This design was run with modified .lib files in place of the original ASAP7 PDK's. Gate delays, capacitances and power were changed (see the excerpt below), so these are not the results of the original ASAP7. The PDK's .lef, .gds and wire RC files are unchanged.

$ cat config.mk
export PLATFORM = asap7
export DESIGN_NAME = arith_sched
export DESIGN_NICKNAME = d
export VERILOG_FILES = /design/src/rtl/arith_pkg.sv /design/src/rtl/arith_sched_rr_arbiter.sv /design/src/rtl/arith_sched.sv
export SDC_FILE = /design/constraint.sdc
export NUM_CORES = 1
export LEC_CHECK = 0
export BC_NLDM_LIB_FILES = /design/modified/asap7sc7p5t_AO_RVT_FF_nldm_211120.lib /design/modified/asap7sc7p5t_INVBUF_RVT_FF_nldm_220122.lib /design/modified/asap7sc7p5t_OA_RVT_FF_nldm_211120.lib /design/modified/asap7sc7p5t_SIMPLE_RVT_FF_nldm_211120.lib /design/modified/asap7sc7p5t_SEQ_RVT_FF_nldm_220123.lib
export BUFFER_PORTS_ARGS = -buffer_cell BUFx2_ASAP7_75t_R
export CAP_MARGIN = 40
export CORE_UTILIZATION = 35
export CORNER = BC
export DETAILED_ROUTE_END_ITERATION = 10
export PLACE_DENSITY = 0.73
export SYNTH_ARGS = -nofsm -noshare
export SYNTH_HDL_FRONTEND = slang
export SYNTH_SLANG_ARGS = --single-unit
$ cat constraint.sdc
# times in ps, capacitances in fF
create_clock -name clk -period 120 [get_ports clk]
set_input_delay 6 -clock clk [delete_from_list [all_inputs] [get_ports clk]]
set_output_delay 6 -clock clk [all_outputs]
set_load 0.5 [all_outputs]
$ cat src/rtl/arith_pkg.sv
// Shared types for the arith scheduler: op encoding, data width, in-flight stage record.
// Consumed by arith_sched and rr_arbiter (ARITH_SCHED_RR_EN selects the arbitration mode).
package arith_pkg;

  localparam int DATA_W     = 32;
  localparam int STAGE_ID_W = 3;

  typedef enum logic [1:0] {
    ARITH_ADD = 2'd0,
    ARITH_MUL = 2'd1,
    ARITH_EQ  = 2'd2,
    ARITH_NOP = 2'd3
  } arith_op_e;

  typedef struct packed {
    logic                  valid;
    logic [STAGE_ID_W-1:0] id;
    arith_op_e             op;
  } stage_t;

  // Picks the unit result that belongs to the op; reserved op yields zero.
  function automatic logic [DATA_W-1:0] select_result(input arith_op_e op,
                                                      input logic [DATA_W-1:0] sum,
                                                      input logic [DATA_W-1:0] mult,
                                                      input logic eq);
    logic [DATA_W-1:0] res;
    res = '0;
    case (op)
      ARITH_ADD: res = sum;
      ARITH_MUL: res = mult;
      ARITH_EQ:  res = {{(DATA_W-1){1'b0}}, eq};
      default:   res = '0;
    endcase
    return res;
  endfunction

endpackage

$ cat src/rtl/arith_sched_rr_arbiter.sv
// Requester arbiter: round-robin when ARITH_SCHED_RR_EN is defined, otherwise
// fixed priority with the lowest index winning and no pointer state.
module rr_arbiter
  import arith_pkg::*;
#(
  parameter int NUM_REQ = 4
) (
  input  logic               clk,
  input  logic               rst,
  input  logic [NUM_REQ-1:0] req,
  input  logic               advance,
  output logic [NUM_REQ-1:0] grant
);

`ifdef ARITH_SCHED_RR_EN
  localparam int PTR_W = (NUM_REQ > 1) ? $clog2(NUM_REQ) : 1;

  logic [PTR_W-1:0] ptr;
  logic [PTR_W-1:0] grant_idx;

  // Search starts at ptr and wraps; ptr always holds last winner + 1.
  always_comb begin
    int   idx;
    logic found;
    grant     = '0;
    grant_idx = '0;
    found     = 1'b0;
    idx       = 0;
    for (int off = 0; off < NUM_REQ; off++) begin
      idx = (int'(ptr) + off) % NUM_REQ;
      if (!found && req[idx]) begin
        grant[idx] = 1'b1;
        grant_idx  = PTR_W'(idx);
        found      = 1'b1;
      end
    end
  end

  always_ff @(posedge clk or negedge rst) begin
    if (!rst) begin
      ptr <= '0;
    end else if (advance) begin
      ptr <= (grant_idx == PTR_W'(NUM_REQ-1)) ? '0 : grant_idx + 1'b1;
    end
  end
`else
  logic unused_ok;

  assign grant     = req & (~req + NUM_REQ'(1));
  assign unused_ok = ^{clk, rst, advance};
`endif

endmodule

$ cat src/rtl/arith_sched.sv
// Shares one registered arith unit among NUM_REQ requesters with fixed 2-cycle latency.
// Arbitration mode is chosen by the ARITH_SCHED_RR_EN macro (see rr_arbiter).
module arith_sched
  import arith_pkg::*;
#(
  parameter int NUM_REQ = 4,
  parameter int ID_W    = $clog2(NUM_REQ)
) (
  input  logic                           clk,
  input  logic                           rst,
  input  logic [NUM_REQ-1:0]             req_valid,
  output logic [NUM_REQ-1:0]             req_ready,
  input  logic [NUM_REQ-1:0][DATA_W-1:0] req_a,
  input  logic [NUM_REQ-1:0][DATA_W-1:0] req_b,
  input  logic [NUM_REQ-1:0][1:0]        req_op,
  output logic [DATA_W-1:0]              unit_a,
  output logic [DATA_W-1:0]              unit_b,
  output logic [1:0]                     unit_op,
  input  logic [DATA_W-1:0]              unit_sum,
  input  logic [DATA_W-1:0]              unit_mult,
  input  logic                           unit_eq,
  output logic [NUM_REQ-1:0]             rsp_valid,
  output logic [DATA_W-1:0]              rsp_data,
  output logic                           rsp_err,
  output logic [ID_W-1:0]                rsp_id,
  output logic                           idle
);

  logic [NUM_REQ-1:0] grant;
  logic [ID_W-1:0]    grant_idx;
  logic               accept;
  stage_t             s1;
  stage_t             s2;
  logic [DATA_W-1:0]  s2_data;
  logic               unused_stage_bits;

  rr_arbiter #(.NUM_REQ(NUM_REQ)) u_arb (
    .clk     (clk),
    .rst     (rst),
    .req     (req_valid),
    .advance (accept),
    .grant   (grant)
  );

  // Grants are masked while reset is held so nobody sees an accept.
  assign req_ready = rst ? grant : '0;
  assign accept    = |req_ready;

  always_comb begin
    grant_idx = '0;
    for (int i = 0; i < NUM_REQ; i++) begin
      if (grant[i]) grant_idx = ID_W'(i);
    end
  end

  always_comb begin
    unit_a  = '0;
    unit_b  = '0;
    unit_op = ARITH_NOP;
    if (accept) begin
      unit_a  = req_a[grant_idx];
      unit_b  = req_b[grant_idx];
      unit_op = req_op[grant_idx];
    end
  end

  // Stage 1 waits for the unit register; stage 2 captures the selected result.
  always_ff @(posedge clk or negedge rst) begin
    if (!rst) begin
      s1      <= '0;
      s2      <= '0;
      s2_data <= '0;
    end else begin
      if (accept) begin
        s1.valid <= 1'b1;
        s1.id    <= STAGE_ID_W'(grant_idx);
        s1.op    <= arith_op_e'(req_op[grant_idx]);
      end else begin
        s1 <= '0;
      end
      s2      <= s1;
      s2_data <= s1.valid ? select_result(s1.op, unit_sum, unit_mult, unit_eq) : '0;
    end
  end

  always_comb begin
    rsp_valid = '0;
    if (s2.valid) rsp_valid[s2.id[ID_W-1:0]] = 1'b1;
  end

  assign rsp_data          = s2_data;
  assign rsp_id            = s2.valid ? s2.id[ID_W-1:0] : '0;
  assign rsp_err           = s2.valid && (s2.op == ARITH_NOP);
  assign idle              = !rst || (!s1.valid && !s2.valid && (req_valid == '0));
  assign unused_stage_bits = ^s2.id;

endmodule

$ cat asap7_excerpts/config.mk
# Some lines of asap7/config.mk
# A value set with ?= is a default, which the design's own settings replace.
export DONT_USE_CELLS          = *x1p*_ASAP7* *xp*_ASAP7*
export DONT_USE_CELLS          += SDF* ICG*
export IO_PLACER_H             ?= M4
export IO_PLACER_V             ?= M5
export MIN_ROUTING_LAYER       ?= M2
export MIN_CLK_ROUTING_LAYER   ?= M4
export MAX_ROUTING_LAYER       ?= M7
$ cat asap7_excerpts/tech.lef
# Some lines of asap7/lef/asap7_tech_1x_201209.lef
LAYER M2
  TYPE ROUTING ;
  DIRECTION HORIZONTAL ;
  WIDTH 0.018 ;
  PITCH 0.045 0.036 ;
END M2
LAYER M3
  TYPE ROUTING ;
  DIRECTION VERTICAL ;
  PITCH 0.036 ;
  WIDTH 0.018 ;
END M3
LAYER M4
  TYPE ROUTING ;
  DIRECTION HORIZONTAL ;
  PITCH 0.048 ;
  WIDTH 0.024 ;
END M4
LAYER M5
  TYPE ROUTING ;
  DIRECTION VERTICAL ;
  PITCH 0.048 ;
  WIDTH 0.024 ;
END M5
LAYER M6
  TYPE ROUTING ;
  DIRECTION HORIZONTAL ;
  PITCH 0.064 ;
  WIDTH 0.032 ;
END M6
LAYER M7
  TYPE ROUTING ;
  DIRECTION VERTICAL ;
  PITCH 0.064 ;
  WIDTH 0.032 ;
  TYPE ROUTING ;
  DIRECTION VERTICAL ;
END M7
# Some lines of asap7/lef/asap7sc7p5t_28_R_1x_220121a.lef
SITE asap7sc7p5t
  CLASS CORE ;
  SIZE 0.054 BY 0.270 ;
END asap7sc7p5t
$ cat asap7_excerpts/setRC.tcl
# Some lines of asap7/setRC.tcl
# kohm/um and fF/um, for estimates until the routed wires are extracted.
set_layer_rc -layer M2 -resistance 4.62311E-02 -capacitance 1.84542E-01
set_layer_rc -layer M3 -resistance 3.63251E-02 -capacitance 1.53955E-01
set_layer_rc -layer M4 -resistance 2.03083E-02 -capacitance 1.89434E-01
set_layer_rc -layer M5 -resistance 1.93005E-02 -capacitance 1.71593E-01
set_layer_rc -layer M6 -resistance 1.18619E-02 -capacitance 1.76146E-01
set_layer_rc -layer M7 -resistance 1.25311E-02 -capacitance 1.47030E-01
set_wire_rc -signal -resistance 3.23151E-02 -capacitance 1.73323E-01
set_wire_rc -clock -resistance 5.13971E-02 -capacitance 1.44549E-01
$ cat asap7_excerpts/modified/cells.lib
/* modified .lib (not the original values) */
/* Excerpt of the modified library that the flow read. It holds, for a selection of cell families,
   the type with the most total area after synthesis (run 1). Some cells of the worst setup path
   after layout (run 1) are included. Some of that path's arcs have their delay table, with only the
   index points near the path's slews and loads. Of an arc's conditions, only those that set its
   delay on the path are kept. Further tables are examples, with their first few index points only.
   All files have the units and conditions of the first. Everything else is left out. */
/* /design/modified/asap7sc7p5t_AO_RVT_FF_nldm_211120.lib (modified) */
library (asap7sc7p5t_AO_RVT_FF_nldm_211120) {
  delay_model : table_lookup;
  capacitive_load_unit (1,ff);
  leakage_power_unit : "1pW";
  time_unit : "1ps";
  voltage_unit : "1V";
  input_threshold_pct_fall : 50;
  input_threshold_pct_rise : 50;
  nom_voltage : 0.77;
  output_threshold_pct_fall : 50;
  output_threshold_pct_rise : 50;
  slew_lower_threshold_pct_fall : 10;
  slew_lower_threshold_pct_rise : 10;
  slew_upper_threshold_pct_fall : 90;
  slew_upper_threshold_pct_rise : 90;
  lu_table_template (delay_template_7x7_x1) {
    variable_1 : input_net_transition;
    variable_2 : total_output_net_capacitance;
  }
  power_lut_template (power_template_7x7_x1) {
    variable_1 : input_transition_time;
    variable_2 : total_output_net_capacitance;
  }
  cell (AO21x1_ASAP7_75t_R) {
    area : 0.08748;
    leakage_power () {
      value : 45.1083;
    }
    pin (Y) {
      direction : output;
      function : "(A1 * A2) + (B)";
      internal_power () {
        related_pin : "B";
        when : "(!A1 * !A2)";
        rise_power (power_template_7x7_x1) {
          index_1 ("5, 10, 20");
          index_2 ("0.72, 1.44, 2.88");
          values ( \
            "0.0859485, 0.0899919, 0.0934984", \
            "0.0818216, 0.0851488, 0.0887782", \
            "0.0794052, 0.0824212, 0.0862541" \
          );
        }
      }
    }
    pin (A1) {
      direction : input;
      capacitance : 0.496006;
      rise_capacitance : 0.496006;
      fall_capacitance : 0.489278;
    }
    pin (A2) {
      direction : input;
      capacitance : 0.507338;
      rise_capacitance : 0.507338;
      fall_capacitance : 0.507201;
    }
    pin (B) {
      direction : input;
      capacitance : 0.50757;
      rise_capacitance : 0.501454;
      fall_capacitance : 0.50757;
    }
  }
  cell (AO32x1_ASAP7_75t_R) {
    area : 0.11664;
    pin (Y) {
      direction : output;
      function : "(A1 * A2 * A3) + (B1 * B2)";
      timing () {
        related_pin : "B2";
        timing_sense : positive_unate;
        timing_type : combinational;
        when : "(A1 * A2 * !A3 * B1)";
        cell_fall (delay_template_7x7_x1) {
          index_1 ("40, 80, 160");
          index_2 ("0.72, 1.44, 2.88");
          values ( \
            "27.6074, 29.7748, 33.5364", \
            "34.9699, 37.2785, 41.0588", \
            "45.3897, 47.9381, 51.8922" \
          );
        }
      }
    }
    pin (A1) {
      direction : input;
      capacitance : 0.444746;
      rise_capacitance : 0.440826;
      fall_capacitance : 0.444746;
    }
    pin (A2) {
      direction : input;
      capacitance : 0.37579;
      rise_capacitance : 0.37579;
      fall_capacitance : 0.37311;
    }
    pin (A3) {
      direction : input;
      capacitance : 0.413958;
      rise_capacitance : 0.413958;
      fall_capacitance : 0.411066;
    }
    pin (B1) {
      direction : input;
      capacitance : 0.388727;
      rise_capacitance : 0.388127;
      fall_capacitance : 0.388727;
    }
    pin (B2) {
      direction : input;
      capacitance : 0.354471;
      rise_capacitance : 0.354471;
      fall_capacitance : 0.350364;
    }
  }
}
/* /design/modified/asap7sc7p5t_INVBUF_RVT_FF_nldm_220122.lib (modified) */
library (asap7sc7p5t_INVBUF_RVT_FF_nldm_211120) {
  lu_table_template (delay_template_7x7_x1) {
    variable_1 : input_net_transition;
    variable_2 : total_output_net_capacitance;
  }
  power_lut_template (power_template_7x7_x1) {
    variable_1 : input_transition_time;
    variable_2 : total_output_net_capacitance;
  }
  cell (BUFx10_ASAP7_75t_R) {
    area : 0.20412;
    pin (Y) {
      direction : output;
      function : "A";
      timing () {
        related_pin : "A";
        timing_sense : positive_unate;
        timing_type : combinational;
        cell_fall (delay_template_7x7_x1) {
          index_1 ("5, 10");
          index_2 ("23.04, 46.08, 92.16");
          values ( \
            "19.8455, 25.5593, 36.2141", \
            "21.3458, 27.0722, 37.7218" \
          );
        }
      }
    }
    pin (A) {
      direction : input;
      capacitance : 1.36211;
      rise_capacitance : 1.36049;
      fall_capacitance : 1.36211;
    }
  }
  cell (BUFx2_ASAP7_75t_R) {
    area : 0.0729;
    leakage_power () {
      value : 42.6195;
    }
    pin (Y) {
      direction : output;
      function : "A";
      timing () {
        related_pin : "A";
        timing_sense : positive_unate;
        timing_type : combinational;
        cell_fall (delay_template_7x7_x1) {
          index_1 ("5, 10, 20");
          index_2 ("1.44, 2.88, 5.76");
          values ( \
            "12.3235, 14.3571, 17.8673", \
            "13.8304, 15.8655, 19.3488", \
            "16.7059, 18.749, 22.2348" \
          );
        }
      }
      internal_power () {
        related_pin : "A";
        rise_power (power_template_7x7_x1) {
          index_1 ("5, 10, 20");
          index_2 ("1.44, 2.88");
          values ( \
            "0.214042, 0.22381", \
            "0.207635, 0.21614", \
            "0.202195, 0.208137" \
          );
        }
      }
    }
    pin (A) {
      direction : input;
      capacitance : 0.588583;
      rise_capacitance : 0.588583;
      fall_capacitance : 0.58824;
    }
  }
  cell (INVx1_ASAP7_75t_R) {
    area : 0.04374;
    leakage_power () {
      value : 21.5267;
    }
    pin (Y) {
      direction : output;
      function : "!A";
      timing () {
        related_pin : "A";
        timing_sense : negative_unate;
        timing_type : combinational;
        cell_rise (delay_template_7x7_x1) {
          index_1 ("5, 10");
          index_2 ("0.72, 1.44");
          values ( \
            "5.14806, 7.10554", \
            "6.61307, 8.77241" \
          );
        }
      }
    }
    pin (A) {
      direction : input;
      capacitance : 0.615344;
      rise_capacitance : 0.61531;
      fall_capacitance : 0.615344;
    }
  }
}
/* /design/modified/asap7sc7p5t_OA_RVT_FF_nldm_211120.lib (modified) */
library (asap7sc7p5t_OA_RVT_FF_nldm_211120) {
  lu_table_template (delay_template_7x7_x1) {
    variable_1 : input_net_transition;
    variable_2 : total_output_net_capacitance;
  }
  cell (OA21x2_ASAP7_75t_R) {
    area : 0.10206;
    leakage_power () {
      value : 55.6447;
    }
    pin (Y) {
      direction : output;
      function : "(A1 * B) + (A2 * B)";
      timing () {
        related_pin : "A1";
        timing_sense : positive_unate;
        timing_type : combinational;
        cell_rise (delay_template_7x7_x1) {
          index_1 ("5, 10, 20");
          index_2 ("1.44, 2.88, 5.76");
          values ( \
            "9.46806, 11, 13.624", \
            "10.3528, 11.885, 14.507", \
            "12.049, 13.5655, 16.1821" \
          );
        }
      }
    }
    pin (A1) {
      direction : input;
      capacitance : 0.593623;
      rise_capacitance : 0.585715;
      fall_capacitance : 0.593623;
    }
    pin (A2) {
      direction : input;
      capacitance : 0.62255;
      rise_capacitance : 0.62255;
      fall_capacitance : 0.622484;
    }
    pin (B) {
      direction : input;
      capacitance : 0.610868;
      rise_capacitance : 0.610868;
      fall_capacitance : 0.604082;
    }
  }
}
/* /design/modified/asap7sc7p5t_SIMPLE_RVT_FF_nldm_211120.lib (modified) */
library (asap7sc7p5t_SIMPLE_RVT_FF_nldm_250407) {
  lu_table_template (delay_template_7x7) {
    variable_1 : input_net_transition;
    variable_2 : total_output_net_capacitance;
  }
  cell (AND3x1_ASAP7_75t_R) {
    area : 0.08748;
    cell_leakage_power : 36.7549;
    leakage_power () {
      value : 36.7549;
    }
    pin (Y) {
      direction : output;
      function : "(A * B * C)";
      timing () {
        related_pin : "A";
        timing_sense : positive_unate;
        timing_type : combinational;
        cell_rise (delay_template_7x7) {
          index_1 ("5, 10, 20");
          index_2 ("0.72, 1.44, 2.88");
          values ( \
            "9.13961, 10.625, 13.1615", \
            "9.86824, 11.3454, 13.8779", \
            "11.3126, 12.7975, 15.338" \
          );
        }
      }
    }
    pin (A) {
      direction : input;
      capacitance : 0.601056;
      rise_capacitance : 0.600228;
      fall_capacitance : 0.601056;
    }
    pin (B) {
      direction : input;
      capacitance : 0.563451;
      rise_capacitance : 0.563451;
      fall_capacitance : 0.553174;
    }
    pin (C) {
      direction : input;
      capacitance : 0.593784;
      rise_capacitance : 0.593784;
      fall_capacitance : 0.5828;
    }
  }
  cell (NAND2x1_ASAP7_75t_R) {
    area : 0.08748;
    cell_leakage_power : 50.3857;
    leakage_power () {
      value : 50.3857;
    }
    pin (Y) {
      direction : output;
      function : "(!A) + (!B)";
      timing () {
        related_pin : "A";
        timing_sense : negative_unate;
        timing_type : combinational;
        cell_rise (delay_template_7x7) {
          index_1 ("5, 10");
          index_2 ("0.72, 1.44, 2.88");
          values ( \
            "6.5917, 8.29362, 11.6019", \
            "7.98488, 9.69697, 13.0278" \
          );
        }
      }
    }
    pin (A) {
      direction : input;
      capacitance : 0.798445;
      rise_capacitance : 0.798445;
      fall_capacitance : 0.773529;
    }
    pin (B) {
      direction : input;
      capacitance : 0.799607;
      rise_capacitance : 0.798416;
      fall_capacitance : 0.799607;
    }
  }
  cell (NOR2x1_ASAP7_75t_R) {
    area : 0.08748;
    cell_leakage_power : 31.6523;
    leakage_power () {
      value : 31.6523;
    }
    pin (Y) {
      direction : output;
      function : "(!A * !B)";
      timing () {
        related_pin : "A";
        timing_sense : negative_unate;
        timing_type : combinational;
        cell_rise (delay_template_7x7) {
          index_1 ("5, 10, 20");
          index_2 ("0.72, 1.44, 2.88");
          values ( \
            "7.2763, 9.30214, 13.2644", \
            "8.58328, 10.6738, 14.6559", \
            "10.2671, 12.7595, 17.1843" \
          );
        }
      }
    }
    pin (A) {
      direction : input;
      capacitance : 0.838869;
      rise_capacitance : 0.810618;
      fall_capacitance : 0.838869;
    }
    pin (B) {
      direction : input;
      capacitance : 0.850226;
      rise_capacitance : 0.850226;
      fall_capacitance : 0.848717;
    }
  }
  cell (OR3x1_ASAP7_75t_R) {
    area : 0.08748;
    cell_leakage_power : 55.3331;
    leakage_power () {
      value : 55.3331;
    }
    pin (Y) {
      direction : output;
      function : "(A) + (B) + (C)";
      timing () {
        related_pin : "A";
        timing_sense : positive_unate;
        timing_type : combinational;
        cell_rise (delay_template_7x7) {
          index_1 ("5, 10, 20");
          index_2 ("0.72, 1.44");
          values ( \
            "9.68596, 11.7041", \
            "11.0504, 13.0711", \
            "12.9142, 14.964" \
          );
        }
      }
    }
    pin (A) {
      direction : input;
      capacitance : 0.62101;
      rise_capacitance : 0.62101;
      fall_capacitance : 0.619844;
    }
    pin (B) {
      direction : input;
      capacitance : 0.582528;
      rise_capacitance : 0.571387;
      fall_capacitance : 0.582528;
    }
    pin (C) {
      direction : input;
      capacitance : 0.613955;
      rise_capacitance : 0.601505;
      fall_capacitance : 0.613955;
    }
  }
  cell (TIEHIx1_ASAP7_75t_R) {
    area : 0.04374;
    cell_leakage_power : 0.389181;
    leakage_power () {
      value : 0.389181;
    }
    pin (H) {
      direction : output;
      function : "1";
    }
  }
}
/* /design/modified/asap7sc7p5t_SEQ_RVT_FF_nldm_220123.lib (modified) */
library (asap7sc7p5t_SEQ_RVT_FF_nldm_220123) {
  lu_table_template (delay_template_7x7) {
    variable_1 : input_net_transition;
    variable_2 : total_output_net_capacitance;
  }
  power_lut_template (passive_power_template_7x1) {
    variable_1 : input_transition_time;
  }
  cell (DFFASRHQNx1_ASAP7_75t_R) {
    area : 0.37908;
    leakage_power () {
      value : 131.563;
    }
    pin (QN) {
      direction : output;
      function : "IQN";
      timing () {
        related_pin : "CLK";
        timing_sense : non_unate;
        timing_type : rising_edge;
        cell_rise (delay_template_7x7) {
          index_1 ("5, 10");
          index_2 ("0.72, 1.44");
          values ( \
            "22.5358, 24.6902", \
            "23.46, 25.6206" \
          );
        }
      }
    }
    pin (CLK) {
      direction : input;
      capacitance : 0.493089;
      rise_capacitance : 0.493089;
      fall_capacitance : 0.492899;
      internal_power () {
        when : "(!D * !RESETN * !SETN * !QN)";
        rise_power (passive_power_template_7x1) {
          index_1 ("5, 10, 20");
          values ( \
            "0.264255, 0.260431, 0.256728" \
          );
        }
      }
    }
    pin (D) {
      direction : input;
      capacitance : 0.61096;
      rise_capacitance : 0.61096;
      fall_capacitance : 0.608101;
    }
    pin (RESETN) {
      direction : input;
      capacitance : 0.786851;
      rise_capacitance : 0.786851;
      fall_capacitance : 0.784297;
    }
    pin (SETN) {
      direction : input;
      capacitance : 1.14117;
      rise_capacitance : 1.13887;
      fall_capacitance : 1.14117;
    }
    ff (IQN,IQNN) {
      clear : "!SETN";
      clocked_on : "CLK";
      next_state : "!D";
      preset : "!RESETN";
    }
  }
}
(results with the modified .lib)
Word level (Yosys, flattened, before mapping). Cells that the tools add are included.

Bits in registers: 42. Output and inout bits: 110. Input bits: 335.

Reductions and logical operators: 11. $add $sub $neg: 1. Multiplexer cells: 20. Bitwise operators: 2. Eq/ne operators: 3. Order comparisons: 3.

Operator list (count): 32-bit 2-to-1 mux (5); 32-bit binary-select mux with 2-bit select (2); 32-bit case mux with 3 select lines (1); 2-bit 2-to-1 mux (5); 4-bit 2-to-1 mux (2); 2-bit by 3-bit < comparator with 1-bit output, second input constant (2); 6-bit 2-to-1 mux (1); 4-bit by 1-bit adder with 4-bit output, second input constant (1); 4-bit bitwise AND (1); 2-bit binary-select mux with 2-bit select (1); 2-bit == test, second input constant (2); 1-bit logical AND (4); 4-bit zero test (1); 4-bit inverter (1); 4-bit OR reduction (1); 1-bit zero test (3); 1-bit demux with 2-bit select (1); 2-bit by 1-bit == test with 1-bit output, second input constant (1); 2-bit by 1-bit greater-or-equal comparator with 1-bit output, second input constant (1); 2-bit zero test (1); 1-bit 2-to-1 mux (2); 1-bit logical OR (1).

Depth between registers and ports, before layout. Gate-level depths: netlist (run 1).

Word-level depth: 9. Gate-level depth with buffers: 7. Depth with buffers taken out: 4.

Cells and area by module. Synthesis (run 1) repeated with hierarchy kept, for this count alone.

Cell total of the unflattened synthesis: 531. Area, all modules: 62.854 µm².

Modules (own cells, without submodules): arith_sched (times used 1, sequential area each 15.921 µm², cells each 524, area each 62.271 µm²); rr_arbiter (times used 1, sequential area each 0.000 µm², cells each 7, area each 0.583 µm²).

Worst setup path before layout (run 1). OpenSTA, ideal clock, no wires.

Path type: input port to output port. Start: input req_valid[2]. End: output unit_a[0]. Slack: 20.8 ps. Arrival: 93.2 ps. Data required time: 114.0 ps. Path buffers: 3. Cell stages on the path: 7. Cell sequence: INVx2 > AND2x2 > BUFx6f > BUFx2 > AO22x1 > AO32x1 > BUFx2.

Cells in the longest elaborated chain, start to end: 8. Elaborated cells between the ends (all ways): 10. Classes of those cells: add/sub (1); mux (6); bitwise (2); reduce/logical (1).

RTL lines: start: declaration (line arith_sched.sv:11) `input logic [NUM_REQ-1:0] req_valid,`; 4-bit inverter (line arith_sched_rr_arbiter.sv:49) `assign grant = req & (~req + NUM_REQ'(1));`; 4-bit by 1-bit adder with 4-bit output (line arith_sched_rr_arbiter.sv:49); 4-bit bitwise AND (*) (line arith_sched_rr_arbiter.sv:49); 2-bit 2-to-1 mux (2 in series) (line arith_sched.sv:52) `if (grant[i]) grant_idx = ID_W'(i);`; 32-bit binary-select mux with 2-bit select (line arith_sched.sv:61) `unit_a = req_a[grant_idx];`; 32-bit 2-to-1 mux (not written as such) (line arith_sched.sv:61); 32-bit 2-to-1 mux (*) (line arith_sched.sv:60) `if (accept) begin`; end: declaration (line arith_sched.sv:16) `output logic [DATA_W-1:0] unit_a,`.

Mark *: on every way between the ends. The rest lies on a longest branch, timed or not. The select of a mux whose other input is x is not followed.

Worst setup path after layout (run 1).
Start: input rst. End: output unit_b[20].

Cells in the longest elaborated chain, start to end: 3.

RTL lines: start: declaration (line arith_sched.sv:10) `input logic rst,`; 4-bit 2-to-1 mux (line arith_sched.sv:46) `assign req_ready = rst ? grant : '0;`; 4-bit OR reduction (line arith_sched.sv:47) `assign accept = |req_ready;`; 32-bit 2-to-1 mux (line arith_sched.sv:60); end: declaration (line arith_sched.sv:17) `output logic [DATA_W-1:0] unit_b,`.

No other way between the ends.

Use of the excerpt's cells after synthesis (run 1).
Cells by type: DFFASRHQNx1 (count 42, total area 15.921 µm²); AO21x1 (count 99, total area 8.661 µm²); AO32x1 (count 64, total area 7.465 µm²); BUFx2 (count 97, total area 7.071 µm²); AND3x1 (count 72, total area 6.299 µm²); INVx1 (count 43, total area 1.881 µm²); OR3x1 (count 6, total area 0.525 µm²); OA21x2 (count 4, total area 0.408 µm²); NOR2x1 (count 3, total area 0.262 µm²); NAND2x1 (count 1, total area 0.087 µm²); TIEHIx1 (count 1, total area 0.044 µm²); other types (8) (count 175, total area 18.356 µm²); all cells (count 607, total area 66.981 µm²).

Slew, load and delay along the final worst setup path (run 1). Extracted parasitics: loads include the wires, and delays are computed at the effective capacitance, not at the whole load.

Path type: input port to output port. Input arrival: 6.0 ps.

Arcs: BUFx2 (timing arc A to Y, edges fall to fall, input wire delay 0.1 ps, slew at the input 0.3 ps, fanout 1, output load 1.16 fF, arc delay 10.5 ps); BUFx2 (timing arc A to Y, edges fall to fall, input wire delay 0.2 ps, slew at the input 5.8 ps, fanout 4, output load 3.28 fF, arc delay 15.0 ps); BUFx2 (timing arc A to Y, edges fall to fall, input wire delay 0.2 ps, slew at the input 10.8 ps, fanout 1, output load 1.44 fF, arc delay 14.0 ps); BUFx10 (timing arc A to Y, edges fall to fall, input wire delay 0.1 ps, slew at the input 6.5 ps, fanout 44, output load 30.25 fF, arc delay 18.0 ps); AO32x1 (timing arc B2 to Y, edges fall to fall, input wire delay 15.2 ps, slew at the input 50.7 ps, fanout 1, output load 0.67 fF, arc delay 29.4 ps); BUFx2 (timing arc A to Y, edges fall to fall, input wire delay 0.0 ps, slew at the input 8.1 ps, fanout 1, output load 1.52 fF, arc delay 13.3 ps).

Arrival: 122.2 ps. Data required time: 114.0 ps. Slack: -8.2 ps.

(results with the modified .lib)
==> results of run 1 <==
[flip-flops by register name (all words and copies together) (netlist names)]
name,flops
rsp_data,32
s1,5
s2,5
[stage by stage]
stage,power [W],hold slack [ps],std cells,cell area (µm²),worst slack (ps)
2_1_floorplan,0.000805,-4.31,648,68.8,20.8
3_3_place_gp,0.00113,20.0,1095,97.5,1.48
3_5_place_dp,0.00114,20.2,1095,97.5,0.828
4_1_cts,0.00156,0.362,1205,106,-7.19
5_1_grt,0.00165,0.544,1212,107,-10.4
6_report,0.00159,1.17,1212,107,-8.19
[power breakdown]
part           switching (W)  internal, W  total [W]
Clock               0.000171     0.000163   0.000334
Sequential         0.0000130     0.000316   0.000329
Combinational       0.000366     0.000557   0.000923
[kinds of logic after synthesis]
group | after synthesis | synth area share
other | 1 | 0.000653
flip-flops | 42 | 0.238
buffers and inverters | 174 | 0.181
AO/OA/AOI/OAI | 232 | 0.374
AND/OR/NAND/NOR | 158 | 0.207
[area by class of cell]
cell class,instances,area [µm²]
sequential,42,15.9
tie,42,1.84
tap,100,2.92
timing repair buffer,584,44.4
multi-input combinational,391,39.2
fill,980,78.7
clock buffer,7,0.816
inverter,45,2.03
clock inverter,1,0.102
[synth_stat cells]
cell type,instances
OA21x2_ASAP7_75t_R,4
AO32x1_ASAP7_75t_R,64
BUFx3_ASAP7_75t_R,28
NOR2x1_ASAP7_75t_R,3
BUFx2_ASAP7_75t_R,97
BUFx6f_ASAP7_75t_R,4
OR4x1_ASAP7_75t_R,3
AND2x2_ASAP7_75t_R,71
DFFASRHQNx1_ASAP7_75t_R,42
NAND2x1_ASAP7_75t_R,1
OR3x1_ASAP7_75t_R,6
INVx1_ASAP7_75t_R,43
AO21x1_ASAP7_75t_R,99
OA211x2_ASAP7_75t_R,1
AO22x1_ASAP7_75t_R,64
OR2x2_ASAP7_75t_R,2
INVx2_ASAP7_75t_R,2
TIEHIx1_ASAP7_75t_R,1
AND3x1_ASAP7_75t_R,72
[per-layer routing]
layer	up-vias	global-route usage	part of all wire
M3	919	0.264	0.44
M2	4155	0.248	0.27
M1	3122	-	-
M7	-	0	0
M6	0	0	0
M5	2	0.0727	0.11
M4	270	0.0882	0.18
[path summary, 6_finish.rpt]
| kind | depth (start not counted) | to | start | slack (ps) |
|---|---|---|---|---|
| setup / recovery | 6 | unit_b[20] | rst | -8 |
| max in group asynchronous | 5 | rsp_data[16] | rst | 71 |
| hold reg to reg | 1 | s2[3] | s1[3] | 20 |
| min in group asynchronous | 4 | s1[2] | rst | 10 |
| setup reg to reg | 5 | rsp_data[16] | s1[0] | 5 |
| hold / removal | 4 | s1[0] | req_op[4] | 1 |
[critical path, cell delays in order]
cell and delay [ps]:
BUFx2_ASAP7_75t_R 10, BUFx2_ASAP7_75t_R 15, BUFx2_ASAP7_75t_R 14, BUFx10_ASAP7_75t_R 18, AO32x1_ASAP7_75t_R 29, BUFx2_ASAP7_75t_R 13
[repair_timing]
action,4_1_cts,5_1_grt
gates cloned,0,5
hold buffers,101,2
endpoints found under the hold margin,47,1
setup endpoints to repair,1,69
pin swaps,3,5
gates resized for setup,4,17
setup buffers,1,0
==> results.txt, run 1 <==
----------------------------------------------------
[Run status]
  Status ... finished with violations
  Failing checks ... negative setup slack

[Min path]
  Min-Delay Path Class ... in -> reg

[Setup path]
  Data required time at the worst endpoint ... 114 ps
  Sort of element at the end of the critical path ... output port
  Maximum fanout along the worst path ... 44
  Arrival time at the worst endpoint ... 122 ps
  Kind of critical path ... in -> out
  Worst setup SP type ... input pin

[CTS]
  Worst skew pair latency ... 39 ps
  Maximum clock insertion buffer count ... 2
  Inserted Clock Buffers ... 5
  Clock slew at the register clock pins of the worst setup and hold paths ... 17 ps
  CTS H-tree lvls ... 2
  CTS Root Cell ... BUFx4_ASAP7_75t_R
  Clock tree from TritonCTS ... done
  Clk sink count ... 42

[Routing]
  M4 routed wirelength ... 559 µm
  Mean routed wirelength per cell ... 2.50 µm
  M2 WL ... 803 µm
  Initial DRC Count ... 222
  Post-Route WL ... 3030 µm
  First-pass iteration count of the detailed router ... 4
  Drt drc ... 0
  Via density ... 6.99
  Total number of vias ... 8468
  Count of antenna-violating nets left after detailed routing ... 0
  DR WL M3 ... 1340 µm

[Die]
  Die Footprint ... 251 µm²
  Floorplan die height ... 15.8 µm
  Top-level I/O count ... 445
  Die X-Extent ... 15.8 µm
  Area of the core ... 186 µm²
  Standard-cell row count ... 50
  Initial cell density of the core ... 0.360

[Timing]
  Setup-failing EPs final ... 27
  Minimum clock period ... 128 ps
  Maximum frequency from static timing analysis ... 7.80 GHz
  Max transition margin ... 0.832
  Final critical-path share of the clock period ... 1.07
  Unrepaired setup endpoints after global routing ... true
  Final hold violation count ... 0
  Setup skew after layout ... 2.88 ps
  Sum Neg Setup Slack ... -143 ps
  Transition time of the tightest slew-check pin ... 53.6 ps
  Max-slew violation total from the final report ... 0
  Final worst setup slack ... -8.19 ps

[Yosys]
  Area contributors post-synth ... DFFASRHQNx1_ASAP7_75t_R, AO21x1_ASAP7_75t_R, AO22x1_ASAP7_75t_R, AO32x1_ASAP7_75t_R, BUFx2_ASAP7_75t_R
  Post-synthesis average cell area ... 0.110 µm²
  Synth Cell Area ... 67.0 µm²
  Cell type with the highest aggregate area in the netlist ... DFFASRHQNx1_ASAP7_75t_R
  Number of warnings reported in the yosys synthesis log ... 1
  FF+latch count, synth ... 42
  Area share of the leading cell type in the synthesized netlist ... 0.238
  Synthesized netlist cell count ... 607
  Distinct cell type count of the synthesized netlist ... 19
  Sequential share of the synthesized area ... 0.238

[GRT]
  Global-route congestion overflow total ... 0
  First-pass GRT wire length ... 4280 µm
  Maximum number of pins on one net before global-route repair ... 48
  Number of global-route vias before repair ... 8164
  Combined global-route utilization of all metal layers ... 0.136

[Finish]
  Highest-count cells in the layout ignoring fill and taps ... BUFx2_ASAP7_75t_R, AO21x1_ASAP7_75t_R, AND3x1_ASAP7_75t_R, AND2x2_ASAP7_75t_R, AO32x1_ASAP7_75t_R
  # diodes ... 0
  Utilization after layout ... 0.577
  Post-layout nets ... 1446
  Most frequent standard cell in the layout excluding fill and tap cells ... BUFx2_ASAP7_75t_R
  Area growth syn-to-layout ... 60.1%
  Fraction of layout cells with a size suffix above 1 ... 0.609

[Power and ir drop]
  Leak pwr ... 31.6 nW
  Max VDD drop ... 5.54 mV
  Power density over the cells ... 14800 mW/mm²

[Placement]
  Final estimated routing congestion in global placement ... 0.681
  Number of input and output port buffers inserted ... 444
  Sum of net half-perimeters after detailed placement ... 2330 µm

[Run]
  Total of max-cap violations ... 0

----------------------------------------------------
Note: power is estimated with default switching activity, not from simulation.
==> inputs of run 2 (changes only) <==
--- a/config.mk
+++ b/config.mk
@@ -11,7 +11,9 @@
 export CORE_UTILIZATION = 35
 export CORNER = BC
 export DETAILED_ROUTE_END_ITERATION = 10
-export PLACE_DENSITY = 0.73
+export PLACE_DENSITY = 0.74
 export SYNTH_ARGS = -nofsm -noshare
 export SYNTH_HDL_FRONTEND = slang
+export SYNTH_HIERARCHICAL = 1
+export SYNTH_MINIMUM_KEEP_SIZE = 0
 export SYNTH_SLANG_ARGS = --single-unit
(results with the modified .lib)
==> results.txt, run 2 <==
----------------------------------------------------
[CTS]
  CTS Root Cell ... BUFx4_ASAP7_75t_R
  Clock slew at the register clock pins of the worst setup and hold paths ... 19 ps (+2 ps)
  CTS H-tree lvls ... 2 (unchanged)
  Worst skew pair latency ... 38 ps (about the same)
  Clk sink count ... 42 (unchanged)
  Inserted Clock Buffers ... 5 (unchanged)
  Maximum clock insertion buffer count ... 2 (unchanged)
  Clock tree from TritonCTS ... done

[Finish]
  Highest-count cells in the layout ignoring fill and taps ... BUFx2_ASAP7_75t_R, BUFx3_ASAP7_75t_R, AND2x2_ASAP7_75t_R, OR2x2_ASAP7_75t_R
  Most frequent standard cell in the layout excluding fill and tap cells ... BUFx2_ASAP7_75t_R
  Utilization after layout ... 0.643 (+0.0659)
  Post-route insts no fill ... 1228 (+1.3%)
  Filler cells ... 977 (-0.31%)
  Fraction of layout cells with a size suffix above 1 ... 0.795 (+0.186)
  Post-layout nets ... 1464 (+1.2%)
  Final design area excluding fillers ... 113 µm² (+5.8%)
  Number of flip-flops under the largest register name ... 32 (unchanged)
  Area growth syn-to-layout ... 80.4%
  # diodes ... 0 (unchanged)

[Placement]
  Sum of net half-perimeters after detailed placement ... 2290 µm (-2.0%)
  Placed cell areas ... 98.8 µm² (+1.3%)
  Count of placed standard cells including taps ... 1096 (+0.091%)
  Final estimated routing congestion in global placement ... 0.621 (-8.7%)
  Number of input and output port buffers inserted ... 444 (unchanged)

[Power and ir drop]
  Max VDD drop ... 5.98 mV (+8.0%)
  Leak pwr ... 39.4 nW (+24%)
  Power density over the cells ... 14500 mW/mm² (-1.7%)

[Setup path]
  Cell with the largest stage delay on the worst path ... OR4x1_ASAP7_75t_R
  Sort of element at the end of the critical path ... output port
  Largest incremental delay on the critical path ... 28 ps (-2 ps)
  Data required time at the worst endpoint ... 114 ps (about the same)
  CP top delay family ... buffers and inverters
  Kind of critical path ... in -> out
  Arrival time at the worst endpoint ... 122 ps (about the same)
  Worst setup SP type ... input pin
  Cell Chain, Critical Path ... BUFx12f, INVx2, AND2x4, BUFx6f, OR4x1, AND2x6, BUFx12f, OA21x2, BUFx2
  Critical Path Most Common Cell ... BUFx12f_ASAP7_75t_R
  Maximum fanout along the worst path ... 6 (-86%)
  Worst Path Buf+Inv ... 5 (unchanged)

[Run status]
  Status ... finished with violations
  Failing checks ... negative setup slack

[Die]
  Floorplan die height ... 15.4 µm (-2.7%)
  Die Footprint ... 237 µm² (-5.4%)
  Standard-cell row count ... 49 (-2.0%)
  Die X-Extent ... 15.4 µm (-2.7%)
  Top-level I/O count ... 445 (unchanged)
  Initial cell density of the core ... 0.356 (-0.00413)
  Area of the core ... 176 µm² (-5.1%)

[Yosys]
  Area contributors post-synth ... DFFASRHQNx1_ASAP7_75t_R, AO22x1_ASAP7_75t_R, OA211x2_ASAP7_75t_R, OA21x2_ASAP7_75t_R, AND2x2_ASAP7_75t_R
  Post-synthesis async set-or-reset flop share ... 1.00 (unchanged)
  Synth Cell Area ... 62.9 µm² (-6.2%)
  Synthesized netlist cell count ... 531 (-13%)
  Top FF cell, synth ... DFFASRHQNx1_ASAP7_75t_R
  Post-synthesis average cell area ... 0.118 µm² (+7.3%)
  Area share of the leading cell type in the synthesized netlist ... 0.253 (+0.0156)
  Distinct cell type count of the synthesized netlist ... 24 (+5)
  Sequential share of the synthesized area ... 0.253 (+0.0156)
  Top cells by instance count after synthesis ... AND2x2_ASAP7_75t_R, OR2x2_ASAP7_75t_R, OA211x2_ASAP7_75t_R, OA21x2_ASAP7_75t_R, AO22x1_ASAP7_75t_R
  Cell with the most instances after synthesis ... AND2x2_ASAP7_75t_R
  Number of warnings reported in the yosys synthesis log ... 33 (+32)
  Cell type with the highest aggregate area in the netlist ... DFFASRHQNx1_ASAP7_75t_R
  FF+latch count, synth ... 42 (unchanged)

[Routing]
  M4 routed wirelength ... 458 µm (-18%)
  DR WL M3 ... 1290 µm (-3.5%)
  Count of antenna-violating nets left after detailed routing ... 0 (unchanged)
  Total number of vias ... 7912 (-6.6%)
  First-pass iteration count of the detailed router ... 4 (unchanged)
  Mean routed wirelength per cell ... 2.38 µm (-4.7%)
  Initial DRC Count ... 253 (+14%)
  M2 WL ... 836 µm (+4.1%)
  Post-Route WL ... 2920 µm (-3.5%)
  Drt drc ... 0 (unchanged)
  Via density ... 6.44 (-7.8%)

[GRT]
  First-pass GRT wire length ... 4230 µm (-1.2%)
  Number of global-route vias before repair ... 7790 (-4.6%)
  Combined global-route utilization of all metal layers ... 0.142 (+0.00529)
  Maximum number of pins on one net before global-route repair ... 43 (-10%)
  Global-route congestion overflow total ... 0 (unchanged)

[Timing]
  Setup-failing EPs final ... 68 (+150%)
  Final critical-path share of the clock period ... 1.06 (-0.00413)
  Final Hold Slack ... 2.86 ps (+1.69 ps)
  Setup skew after layout ... 2.22 ps (-0.653 ps)
  Maximum frequency from static timing analysis ... 7.83 GHz (+0.39%)
  Transition time of the tightest slew-check pin ... 64.2 ps (+10.5 ps)
  Max transition margin ... 0.799 (-0.0329)
  Sum Neg Setup Slack ... -342 ps (-199 ps)
  Max-slew violation total from the final report ... 0 (unchanged)
  Final hold violation count ... 0 (unchanged)
  Minimum clock period ... 128 ps (-0.496 ps)
  Final worst setup slack ... -7.70 ps (+0.496 ps)
  Unrepaired setup endpoints after global routing ... true

[Run]
  Total of max-cap violations ... 0 (unchanged)

[Min path]
  Min-Delay Path Class ... in -> reg

----------------------------------------------------
run 2: cell count changes after synthesis, moves of 62 or more:
cell | before | now
AND3x1_ASAP7_75t_R | 72 | 3
AO32x1_ASAP7_75t_R | 64 | 0
BUFx2_ASAP7_75t_R | 97 | 28
OA21x2_ASAP7_75t_R | 4 | 66
AO21x1_ASAP7_75t_R | 99 | 33
OR2x2_ASAP7_75t_R | 2 | 68
OA211x2_ASAP7_75t_R | 1 | 66
run 2: layout make-up:
cell class | instances | area (µm²) | area share
timing repair buffer | 600 | 49.2 | 0.434
multi-input combinational | 392 | 40.7 | 0.359
sequential | 42 | 15.9 | 0.140
tap | 98 | 2.86 | 0.0252
inverter | 46 | 2.13 | 0.0188
tie | 42 | 1.84 | 0.0162
clock buffer | 5 | 0.510 | 0.00450
clock inverter | 3 | 0.248 | 0.00219
run 2: final timing paths:
| check | from | end | slack, ps | cells after the start |
|---|---|---|---|---|
| worst min-delay path | unit_sum[20] | rsp_data[20] | 3 | 5 |
| min in group asynchronous | rst | s1[3] | 10 | 4 |
| worst min register to register | s1[3] | s2[3] | 20 | 1 |
| worst max register to register | s1[0] | rsp_data[0] | 8 | 6 |
| max in group asynchronous | rst | rsp_data[27] | 56 | 5 |
| worst max-delay path | req_valid[0] | unit_a[28] | -8 | 9 |
run 2: power breakdown:
group,switching [W],internal [W],leakage (nW)
clock,0.000183,0.000106,0.305
sequential,0.0000123,0.000307,3.06
combinational,0.000372,0.000668,36.0
total,0.000567,0.00108,39.4
run 2: kinds of logic after synthesis:
group / after synthesis / synth area share
flip-flops: 42 / 0.253
buffers and inverters: 98 / 0.107
AO/OA/AOI/OAI: 231 / 0.414
AND/OR/NAND/NOR: 159 / 0.225
other: 1 / 0.000696
run 2: what timing repair did:
item | 4_1_cts | 5_1_grt
pin swaps | 9 | 8
hold buffers | 101 | 0
resized for setup | 106 | 24
hold endpoints to repair | 44 | 0
cloned | 5 | 5
setup buffers | 8 | 6
setup endpoints to repair | 67 | 71
run 2: through the flow:
step / setup WS (ps) / total power (W)
after global routing: -11.7 / 0.00172
after floorplan: 18.7 / 0.000765
after CTS: -5.96 / 0.00163
final: -7.70 / 0.00165
after detailed placement: -20.3 / 0.00116
after global placement: -20.5 / 0.00115
run 2: tightest hold or removal path, stage by stage:
cell and delay [ps]:
BUFx2_ASAP7_75t_R 9, AND2x2_ASAP7_75t_R 8, AO21x1_ASAP7_75t_R 10, BUFx2_ASAP7_75t_R 11, AND2x2_ASAP7_75t_R 7
run 2: routing by layer:
| layer | up-vias | GRT usage | part of all wire |
|---|---|---|---|
| M1 | 3025 | - | - |
| M2 | 3859 | 0.249 | 0.29 |
| M3 | 748 | 0.274 | 0.44 |
| M4 | 270 | 0.0882 | 0.16 |
| M5 | 6 | 0.0884 | 0.11 |
| M6 | 4 | 0 | 0 |
| M7 | - | 0 | 0 |
